**config.mk**
```make
export PLATFORM = ihp-sg13g2
export DESIGN_NAME = bin2seg_encoder_flat
export DESIGN_NICKNAME = d
export VERILOG_FILES = /design/src/rtl/bin2seg_encoder_if.sv /design/src/rtl/bin2seg_encoder.sv /design/src/flat_wrapper.sv
export SDC_FILE = /design/constraint.sdc
export NUM_CORES = 1
export LEC_CHECK = 0
export BUFFER_PORTS_ARGS = -buffer_cell sg13g2_buf_2
export CAP_MARGIN = 10
export CORE_MARGIN = 20
export CORE_UTILIZATION = 55
export CTS_BUF_LIST = sg13g2_buf_8 sg13g2_buf_16
export DETAILED_ROUTE_END_ITERATION = 12
export PLACE_DENSITY = 0.83
export SLEW_MARGIN = 40
export SYNTH_ARGS = -nofsm -noshare
export SYNTH_HDL_FRONTEND = slang
export SYNTH_SLANG_ARGS = --single-unit
```
**constraint.sdc**
```tcl
create_clock -name clk -period 1.1 [get_ports clk]
set_input_delay 0.165 -clock clk [delete_from_list [all_inputs] [get_ports clk]]
set_output_delay 0.165 -clock clk [all_outputs]
set_load 0.01 [all_outputs]
```
**src/rtl/bin2seg_encoder_if.sv**
```systemverilog
// Handshake and result bundle between a requester and the binary-to-seven-segment encoder.
interface bin2seg_encoder_if;
    logic        start;
    logic [7:0]  value;
    logic        busy;
    logic        done;
    logic        overflow;
    logic [13:0] both7seg;

    modport master (
        output start,
        output value,
        input  busy,
        input  done,
        input  overflow,
        input  both7seg
    );

    modport slave (
        input  start,
        input  value,
        output busy,
        output done,
        output overflow,
        output both7seg
    );
endinterface

```
**src/rtl/bin2seg_encoder.sv**
```systemverilog
// Bit-serial double-dabble conversion of an 8-bit value into a packed two-digit
// seven-segment word; out-of-range values (>99) are shown as two dashes.
module bin2seg_encoder #(
    parameter bit LZB = 1'b1
) (
    input  logic                 clk,
    input  logic                 rst_n,
    bin2seg_encoder_if.slave     bus
);

    typedef enum logic [1:0] {IDLE, CONV, ENC} state_t;

    state_t      r_state;
    logic [7:0]  r_bin;
    logic [11:0] r_bcd;
    logic [2:0]  r_cnt;
    logic        r_busy;
    logic        r_done;
    logic        r_overflow;
    logic [13:0] r_seg;

    logic [10:0] w_adj;
    logic        w_ovf;
    logic [6:0]  w_tensSeg;
    logic [6:0]  w_unitsSeg;

    function automatic logic [6:0] segCode(input logic [3:0] d);
        case (d)
            4'd0:    segCode = 7'h3F;
            4'd1:    segCode = 7'h06;
            4'd2:    segCode = 7'h5B;
            4'd3:    segCode = 7'h4F;
            4'd4:    segCode = 7'h66;
            4'd5:    segCode = 7'h6D;
            4'd6:    segCode = 7'h7D;
            4'd7:    segCode = 7'h07;
            4'd8:    segCode = 7'h7F;
            4'd9:    segCode = 7'h6F;
            default: segCode = 7'h00;
        endcase
    endfunction

    function automatic logic [3:0] dabble(input logic [3:0] n);
        dabble = (n >= 4'd5) ? n + 4'd3 : n;
    endfunction

    // Hundreds never reaches 5 for an 8-bit input, so only its low 3 bits feed the shift.
    always_comb begin
        w_adj = {r_bcd[10:8], dabble(r_bcd[7:4]), dabble(r_bcd[3:0])};
    end

    always_comb begin
        w_ovf      = (r_bcd[11:8] != 4'd0) || (r_bcd[7:4] > 4'd9);
        w_unitsSeg = segCode(r_bcd[3:0]);
        w_tensSeg  = (LZB && r_bcd[7:4] == 4'd0) ? 7'h00 : segCode(r_bcd[7:4]);
    end

    always_ff @(posedge clk or negedge rst_n) begin
        if (!rst_n) begin
            r_state    <= IDLE;
            r_bin      <= '0;
            r_bcd      <= '0;
            r_cnt      <= '0;
            r_busy     <= 1'b0;
            r_done     <= 1'b0;
            r_overflow <= 1'b0;
            r_seg      <= '0;
        end else begin
            case (r_state)
                IDLE: begin
                    r_done <= 1'b0;
                    if (bus.start) begin
                        r_bin   <= bus.value;
                        r_bcd   <= '0;
                        r_cnt   <= '0;
                        r_busy  <= 1'b1;
                        r_state <= CONV;
                    end
                end
                CONV: begin
                    r_bcd <= {w_adj, r_bin[7]};
                    r_bin <= {r_bin[6:0], 1'b0};
                    r_cnt <= r_cnt + 3'd1;
                    if (r_cnt == 3'd7) begin
                        r_state <= ENC;
                    end
                end
                ENC: begin
                    // Whole word, flag and pulse land on one edge so the display never sees a mix.
                    r_overflow <= w_ovf;
                    r_seg      <= w_ovf ? {7'h40, 7'h40} : {w_tensSeg, w_unitsSeg};
                    r_done     <= 1'b1;
                    r_busy     <= 1'b0;
                    r_state    <= IDLE;
                end
                default: begin
                    r_state <= IDLE;
                    r_busy  <= 1'b0;
                    r_done  <= 1'b0;
                end
            endcase
        end
    end

    assign bus.busy     = r_busy;
    assign bus.done     = r_done;
    assign bus.overflow = r_overflow;
    assign bus.both7seg = r_seg;

endmodule

```
**src/flat_wrapper.sv**
```systemverilog
// flat-port wrapper written by rule: the top's interface ports become plain ports
module bin2seg_encoder_flat 
#(
    parameter bit LZB = 1'b1
)
  (clk, rst_n, bus_start, bus_value, bus_busy, bus_done, bus_overflow, bus_both7seg);
  bin2seg_encoder_if bus_i ();
  input  logic clk;
  input  logic rst_n;
  input wire logic [$bits(bus_i.start)-1:0] bus_start;
  input wire logic [$bits(bus_i.value)-1:0] bus_value;
  output wire logic [$bits(bus_i.busy)-1:0] bus_busy;
  output wire logic [$bits(bus_i.done)-1:0] bus_done;
  output wire logic [$bits(bus_i.overflow)-1:0] bus_overflow;
  output wire logic [$bits(bus_i.both7seg)-1:0] bus_both7seg;
  assign bus_i.start = bus_start;
  assign bus_i.value = bus_value;
  assign bus_busy = bus_i.busy;
  assign bus_done = bus_i.done;
  assign bus_overflow = bus_i.overflow;
  assign bus_both7seg = bus_i.both7seg;
  bin2seg_encoder #(.LZB(LZB)) u_core (.clk(clk), .rst_n(rst_n), .bus(bus_i));
endmodule
```
==> flow_metrics.py, run 1 <==
metrics = {
    "global_route": {
        "grt_pass1_vias": 1734,
        "grt_first_pass_wirelength_um": 10100,
        "grt_max_degree": 9,
        "grt_overflow": 0,
        "grtUsageTotal_pct": 5.83,
        "antenna_found_initial": 0,
    },
    "cells_and_area": {
        "fill_cells": 304,
        "diodes": 0,
        "area_delta_synth_final_pct": 16.8,
        "mostFrequentLayoutCell": "dfrbpq_1",
        "drive_gt1_share_pct": 15.2,
        "fin_nets": 304,
        "fin_cells": 297,
        "seqCellArea_um2": 2060,
        "final_cell_mix": "dfrbpq_1, o21ai_1, buf_2, buf_1, nand2_1",
        "multi_input_area_um2": 1570,
    },
    "logic_synthesis": {
        "postSynthNetCount": 246,
        "syn_area_per_cell_um2": 16.2,
        "synthCells": 235,
        "netlist-cell-type-count": 25,
        "yosys.area.top_type_share_pct": 54.0,
        "synth_area_um2": 3810,
        "yosys-top-cells-area": "dfrbpq_1, o21ai_1, nand2_1",
        "synth_top_area_cell": "dfrbpq_1",
        "ys_ff_latch": 42,
        "ys_seq_area_share_pct": 54.0,
        "yosys_warnings": 1,
    },
    "sta": {
        "max_freq_mhz": 1010,
        "clock_skew_ns": 0.00219,
        "worst_slew_pin_slew_ns": 0.219,
        "final.setup.worst_slack_ns": 0.108,
        "worst_hold_slack_ns": 0.208,
        "slew_headroom_pct": 91.3,
        "min_period_over_period_pct": 90.2,
        "timing.final.hold_violations": 0,
        "slew_violations": 0,
        "setup-violations-final": 0,
        "drv_fanout": 0,
        "finalSetupTns_ns": 0,
        "finalCriticalPeriod_ns": 0.992,
        "rsz0062_at_grt": "false",
    },
    "die": {
        "start_util_pct": 57.9,
        "die_area_um2": 15200,
        "boundaryPins": 28,
        "core-area_um2": 6590,
        "die_w_um": 123,
        "core.rowCount": 21,
        "die_y_um": 123,
        "tapCellCount": 0,
    },
    "placed_design": {
        "routabilityCongestion": 0.529,
        "dp.cells": 282,
        "numPortBuffers": 27,
        "post-dp-hpwl_um": 4710,
        "dpl_worst_slack_ns": 0.123,
    },
    "critical_path": {
        "cp.arrival_ns": 1.04,
        "endpoint_kind": "flop",
        "critPathKind": "reg -> reg",
        "crit_fanout": 6,
        "worstPathRequired_ns": 1.15,
        "r2r_cells": 6,
        "start_kind": "flop",
    },
    "clock_network": {
        "ctsHoldBuffers": 0,
        "clk_path_buf_depth": 2,
        "cts_max_level": 3,
        "clkLatencyLatePin_ns": 0.17,
        "cts_made_buffers": 9,
        "post-cts-setup-buffers": 0,
        "tritoncts": "done",
        "cts_root_buf": "buf_8",
        "cts_sinks": 42,
        "cts_resized": 0,
        "clk_pin_slew_ns": 0.03,
    },
    "pwr": {
        "peakVddDrop_mv": 10.5,
        "leakagePower_nw": 165,
        "power_density_nw_per_um2": 1350,
    },
    "detailed_routing": {
        "viasPerCell": 5.93,
        "drt_first_pass_iters": 4,
        "routedWlPerCell_um": 20.7,
        "ant_nets": 0,
        "drc": 0,
        "num_vias": 1761,
        "drt-total-wl_um": 6140,
        "first_iter_violations": 84,
    },
    "worst_hold_path": {
        "min_path_type": "in -> reg",
        "hold_depth": 3,
    },
    "status": {
        "outcome": "completed",
    },
    "flow_run": {
        "maxCapViolCount": 0,
    },
}
-- worst max-delay path: stages (launching register included) --
cell and delay [ns]:
dfrbpq_1 0.23, inv_1 0.08, nor2_1 0.11, buf_2 0.14
buf_1 0.15, nand3_1 0.12, nand2_1 0.05
-- area by class of cell --
type,count,share of cell area (%)
Sequential cell,42,46.2
Clock inverter,6,0.733
Inverter,12,1.47
Multi-Input combinational cell,165,35.2
Timing Repair Buffer,63,11.7
Clock buffer,9,4.76
-- metrics by stage --
| step | area [um2] | utilization, % | total power [mW] |
|---|---|---|---|
| floorplan | 3810 | - | 4.42 |
| global placement | 4210 | 63.9 | 4.93 |
| detailed placement | 4210 | 63.9 | 5.00 |
| CTS | 4460 | 67.6 | 6.03 |
| global route | 4460 | 67.6 | 6.35 |
| finish | 4460 | 67.6 | 6.00 |
-- registers in the layout (all words and copies together) (netlist names) --
| name | flops |
|---|---|
| u_core.r_state | 2 |
| u_core.r_cnt | 3 |
| u_core.bus.done | 1 |
| u_core.r_bcd | 12 |
| u_core.r_bin | 8 |
| u_core.bus.overflow | 1 |
| u_core.bus.both7seg | 14 |
| u_core.bus.busy | 1 |
-- cells by family (layout without fill, tap and decap cells) --
family,count (synthesis),in the layout,synth area share (%)
buffers and inverters,28,90,4.95
muxes,3,3,1.43
and+or+nand+nor,81,81,18.1
DFF,42,42,54.0
xor gates and xnor gates,4,4,1.52
AOI/OAI and AO/OA,77,77,20.1
-- Yosys cell counts --
library cell and n:
a22oi_1 12, xnor2_1 3, nand4_1 2, nor4_2 1, nand3_1 8, a21oi_1 18, mux2_1 3, a221oi_1 1
and2_1 7, nor3_1 7, nand3b_1 1, and2_2 1, xor2_1 1, dfrbpq_1 42, buf_2 4, nand2b_1 6
nor2b_1 5, o21ai_1 35, nand2_2 2, or2_1 2, nor2_1 12, inv_1 12, buf_1 12, a21o_1 11
nand2_1 27
-- layer usage --
layer	vias up	routed length [um]	GRT usage, %	part of all wire, %
Metal5	-	0	0	0
Metal4	0	173	0	2.8
Metal3	36	2760	9.20	45
Metal2	764	3210	14.8	52
Metal1	961	-	-	-
-- power by group --
part / switching, mW / internal (mW)
Sequential: 0.293 / 2.89
Clock: 0.396 / 0.617
Combinational: 1.01 / 0.795
Total: 1.69 / 4.30
-- final timing paths --
check                                        start                 endpoint  slack [ns]
min in group asynchronous                    rst_n          u_core.r_bcd[8]        0.36
hold / removal                           bus_start          u_core.bus.busy        0.21
setup / recovery                 u_core.r_state[0]          u_core.r_bcd[7]        0.11
setup reg to reg                 u_core.r_state[0]          u_core.r_bcd[7]        0.11
hold reg to reg            u_core.bus.both7seg[13]  u_core.bus.both7seg[13]        0.28
max in group asynchronous                    rst_n          u_core.r_bcd[1]        0.59
(Power assumes the default switching activity.)
==> inputs of run 2 (changes only) <==
BUFFER_PORTS_ARGS = not set   (was -buffer_cell sg13g2_buf_2)
DONT_BUFFER_PORTS = 1   (was not set)
PLACE_DENSITY = 0.79   (was 0.83)
==> flow_metrics.py, run 2 (synthesis gave the netlist of run 1 again) <==
metrics = {
    "pwr": {
        "power_density_nw_per_um2": 1400,
        "peakVddDrop_mv": 13.4,
        "leakagePower_nw": 175,
    },
    "clock_network": {
        "clkLatencyLatePin_ns": 0.17,
        "cts_sinks": 42,
        "cts_root_buf": "buf_8",
        "ctsHoldBuffers": 0,
        "cts_max_level": 3,
        "cts_made_buffers": 9,
        "clk_path_buf_depth": 2,
        "tritoncts": "done",
        "clk_pin_slew_ns": 0.03,
    },
    "sta": {
        "clock_skew_ns": 0.00357,
        "finalCriticalPeriod_ns": 0.965,
        "rsz0062_at_grt": "false",
        "worst_slew_pin_slew_ns": 0.205,
        "finalSetupTns_ns": 0,
        "min_period_over_period_pct": 87.8,
        "timing.final.hold_violations": 0,
        "setup-violations-final": 0,
        "drv_fanout": 0,
        "slew_headroom_pct": 91.8,
        "max_freq_mhz": 1040,
        "slew_violations": 0,
    },
    "placed_design": {
        "routabilityCongestion": 0.517,
        "post-dp-hpwl_um": 4140,
        "numPortBuffers": 0,
    },
    "cells_and_area": {
        "diodes": 0,
        "fill_cells": 334,
        "mostFrequentLayoutCell": "dfrbpq_1",
        "fin_nets": 271,
        "final_cell_mix": "dfrbpq_1, o21ai_1, nand2_1, buf_1",
        "area_delta_synth_final_pct": 9.13,
        "finalCoreUtilization_pct": 63.1,
        "seqCellArea_um2": 2060,
        "largest_register_ffs": 14,
        "multi_input_area_um2": 1570,
        "drive_gt1_share_pct": 6.82,
    },
    "die": {
        "die_w_um": 123,
        "die_area_um2": 15200,
        "tapCellCount": 0,
        "die_y_um": 123,
        "start_util_pct": 57.9,
        "boundaryPins": 28,
        "core-area_um2": 6590,
        "core.rowCount": 21,
    },
    "global_route": {
        "antenna_found_initial": 0,
        "grt_max_degree": 43,
        "grt_overflow": 0,
        "grt_first_pass_wirelength_um": 9170,
        "grtUsageTotal_pct": 5.30,
        "grt_pass1_vias": 1638,
    },
    "detailed_routing": {
        "drc": 0,
        "ant_nets": 0,
        "route.metal3.wl_um": 2570,
        "routedWlPerCell_um": 21.6,
        "num_vias": 1656,
        "first_iter_violations": 104,
        "drt-total-wl_um": 5710,
        "wl_metal4_um": 91,
        "drt_first_pass_iters": 4,
        "viasPerCell": 6.27,
        "metal2Wirelength_um": 3030,
    },
    "critical_path": {
        "crit_fanout": 7,
        "endpoint_kind": "flop",
        "critPathKind": "reg -> reg",
        "cp.arrival_ns": 1.01,
        "start_kind": "flop",
        "worstPathRequired_ns": 1.14,
    },
    "worst_hold_path": {
        "min_path_type": "in -> async",
    },
    "status": {
        "outcome": "completed",
    },
    "flow_run": {
        "maxCapViolCount": 0,
    },
}
## run 2: worst max-delay path, cell delays in order, from the launching register on
cell      delay (ns)
dfrbpq_1        0.22
o21ai_1         0.21
and2_2          0.19
nand4_1         0.11
o21ai_1         0.10
## run 2: timing repair
item / 4_1_cts / 5_1_grt
setup endpoints to repair: 0 / 7
resized for setup: 0 / 0
setup buffers: 0 / 3
## run 2: power by group
part | switching [mW] | internal (mW)
clock network | 0.396 | 0.617
registers | 0.353 | 2.89
logic | 0.875 | 0.679
total | 1.62 | 4.19
## run 2: through the flow
step	hold slack [ns]	cells	power (mW)	setup slack, ns	instance area, um2
after floorplan	0.262	235	4.42	0.265	3810
after global placement	0.272	246	4.76	0.0990	3890
after detailed placement	0.278	246	4.80	0.0691	3890
after CTS	0.103	261	5.82	0.0562	4140
after global routing	0.0937	264	6.15	0.0404	4160
final	0.0922	264	5.81	0.135	4160
## run 2: layout make-up
type | instances | share of cell area [%]
Clock buffer | 9 | 5.10
Multi-Input combinational cell | 165 | 37.7
Inverter | 12 | 1.57
Timing Repair Buffer | 30 | 5.45
Clock inverter | 6 | 0.785
Sequential cell | 42 | 49.4
## run 2: worst paths after layout
| check | from | endpoint | slack, ns | depth (start not counted) |
|---|---|---|---|---|
| hold / removal | rst_n | u_core.r_bcd[2] | 0.09 | 0 |
| hold reg to reg | u_core.r_bin[6] | u_core.r_bin[6] | 0.28 | 2 |
| setup / recovery | u_core.r_bcd[5] | u_core.bus.both7seg[4] | 0.13 | 4 |
| min in group clk | bus_start | u_core.bus.busy | 0.12 | 2 |
| max in group asynchronous | rst_n | u_core.bus.both7seg[2] | 0.98 | 0 |
| setup reg to reg | u_core.r_bcd[5] | u_core.bus.both7seg[4] | 0.13 | 4 |
## run 2: per-layer routing
metal   up-vias  global-route usage [%]  part of all wire (%)
Metal3       34                    8.55                    45
Metal2      726                    13.2                    53
Metal5        -                       0                  0.23
Metal4        3                       0                   1.6
Metal1      893                       -                     -
==> inputs of run 3 (changes only) <==
CTS_BUF_LIST = not set   (was sg13g2_buf_8 sg13g2_buf_16)
GPL_TIMING_DRIVEN = 0   (was not set)
==> flow_metrics.py, run 3 (synthesis gave the netlist of run 1 again) <==
metrics = {
    "status": {
        "outcome": "completed",
    },
    "sta": {
        "slew_headroom_pct": 85.7,
        "max_freq_mhz": 983,
        "drv_fanout": 0,
        "min_period_over_period_pct": 92.5,
        "worst_hold_slack_ns": 0.0384,
        "worst_slew_pin_slew_ns": 0.360,
        "finalCriticalPeriod_ns": 1.02,
        "slew_violations": 0,
        "timing.final.hold_violations": 0,
        "clock_skew_ns": 0.00274,
        "setup-violations-final": 0,
    },
    "critical_path": {
        "cp.arrival_ns": 1.10,
        "endpoint_kind": "flop",
        "r2r_start": "u_core.r_state[0]",
        "startpoint": "u_core.r_state[0]",
        "critPathKind": "reg -> reg",
        "regToRegSetupSlack_ns": 0.08,
        "r2r_end": "u_core.bus.both7seg[0]",
        "crit_path_end": "u_core.bus.both7seg[0]",
        "worstPathRequired_ns": 1.18,
        "start_kind": "flop",
        "r2r_cells": 6,
        "crit_fanout": 8,
    },
    "worst_hold_path": {
        "min_path_type": "in -> async",
    },
    "cells_and_area": {
        "largest_register_ffs": 14,
        "final_cell_mix": "dfrbpq_1, o21ai_1, nand2_1, buf_1",
        "finalCoreUtilization_pct": 62.2,
        "multi_input_area_um2": 1570,
        "drive_gt1_share_pct": 8.27,
        "mostFrequentLayoutCell": "dfrbpq_1",
        "design_area_um2": 4100,
        "diodes": 0,
        "area_delta_synth_final_pct": 7.56,
        "seqCellArea_um2": 2060,
        "fill_cells": 340,
        "fin_nets": 273,
    },
    "clock_network": {
        "clk_path_buf_depth": 2,
        "cts_sinks": 42,
        "post-cts-setup-buffers": 0,
        "tritoncts": "done",
        "cts_made_buffers": 9,
        "clkLatencyLatePin_ns": 0.22,
        "cts_root_buf": "buf_4",
        "cts_max_level": 3,
        "clk_pin_slew_ns": 0.04,
    },
    "die": {
        "die_w_um": 123,
        "core.rowCount": 21,
        "core-area_um2": 6590,
        "tapCellCount": 0,
        "start_util_pct": 57.9,
        "boundaryPins": 28,
        "die_area_um2": 15200,
        "die_y_um": 123,
    },
    "flow_run": {
        "maxCapViolCount": 0,
    },
    "detailed_routing": {
        "drt-total-wl_um": 6140,
        "drc": 0,
        "viasPerCell": 6.31,
        "routedWlPerCell_um": 23.1,
        "first_iter_violations": 71,
        "ant_nets": 0,
        "num_vias": 1679,
        "drt_first_pass_iters": 4,
    },
    "global_route": {
        "grt_max_degree": 43,
        "antenna_found_initial": 0,
        "grt_first_pass_wirelength_um": 9840,
        "grt_overflow": 0,
        "grtUsageTotal_pct": 5.63,
        "grt_pass1_vias": 1661,
    },
    "placed_design": {
        "routabilityCongestion": 0.525,
        "numPortBuffers": 0,
        "place_area_um2": 3930,
        "post-dp-hpwl_um": 4590,
    },
    "pwr": {
        "leakagePower_nw": 176,
        "peakVddDrop_mv": 18.1,
        "power_density_nw_per_um2": 1350,
    },
}
==> run 3: cell types whose count changed in the layout (fill, tap and decap cells not counted) <==
cell	previous run	this run
buf_1	25	23
buf_2	5	9
buf_8	9	0
buf_4	0	9
==> run 3: repair_timing <==
item / 4_1_cts / 5_1_grt
setup endpoints to repair: 0 / 8
gates resized for setup: 0 / 5
endpoints found under the hold margin: 0 / 0
hold buffers: 0 / 0
==> run 3: area by class of cell <==
type	instances	share of cell area, %
sequential	42	50.2
multi-input combinational	165	38.2
clock buffer	9	3.18
timing repair buffer	16	3.05
buffer	16	3.01
inverter	12	1.59
clock inverter	6	0.796
==> run 3: how the worst min path moves through the flow <==
stage               depth (start not counted)             from                      to
floorplan                                   0            rst_n  u_core.bus.both7seg[0]
global placement                            2  u_core.r_bin[6]         u_core.r_bin[6]
detailed placement                          0            rst_n         u_core.r_bin[1]
CTS                                         0            rst_n         u_core.r_bin[1]
global route                                0            rst_n         u_core.r_bin[1]
finish                                      0            rst_n         u_core.r_bin[1]
==> run 3: stage by stage <==
stage	TNS (ns)	setup WS [ns]	std cells	power, mW
2_1_floorplan	0	0.265	235	4.42
3_3_place_gp	0	0.128	235	4.73
3_5_place_dp	0	0.0214	251	4.89
4_1_cts	0	0.0105	266	5.54
5_1_grt	-0.00187	-0.00187	266	5.85
6_report	0	0.0827	266	5.53
==> run 3: where the power goes <==
part / internal, mW / total (mW) / switching, mW
Sequential: 2.88 / 3.19 / 0.311
Combinational: 0.718 / 1.68 / 0.959
Clock: 0.317 / 0.660 / 0.343
==> run 3: worst max-delay path, stage by stage, from the launching register on <==
cell      delay, ns
dfrbpq_1       0.24
inv_1          0.08
nand2_1        0.12
buf_1          0.13
buf_2          0.14
nor2_1         0.05
a221oi_1       0.13
==> run 3: layer usage <==
metal | part of all wire, % | GRT usage (%) | routed length, um | vias to the layer above
Metal5 | 0 | 0 | 0 | -
Metal2 | 52 | 13.9 | 3200 | 753
Metal3 | 46 | 9.15 | 2820 | 29
Metal4 | 1.9 | 0 | 119 | 0
Metal1 | - | - | - | 897
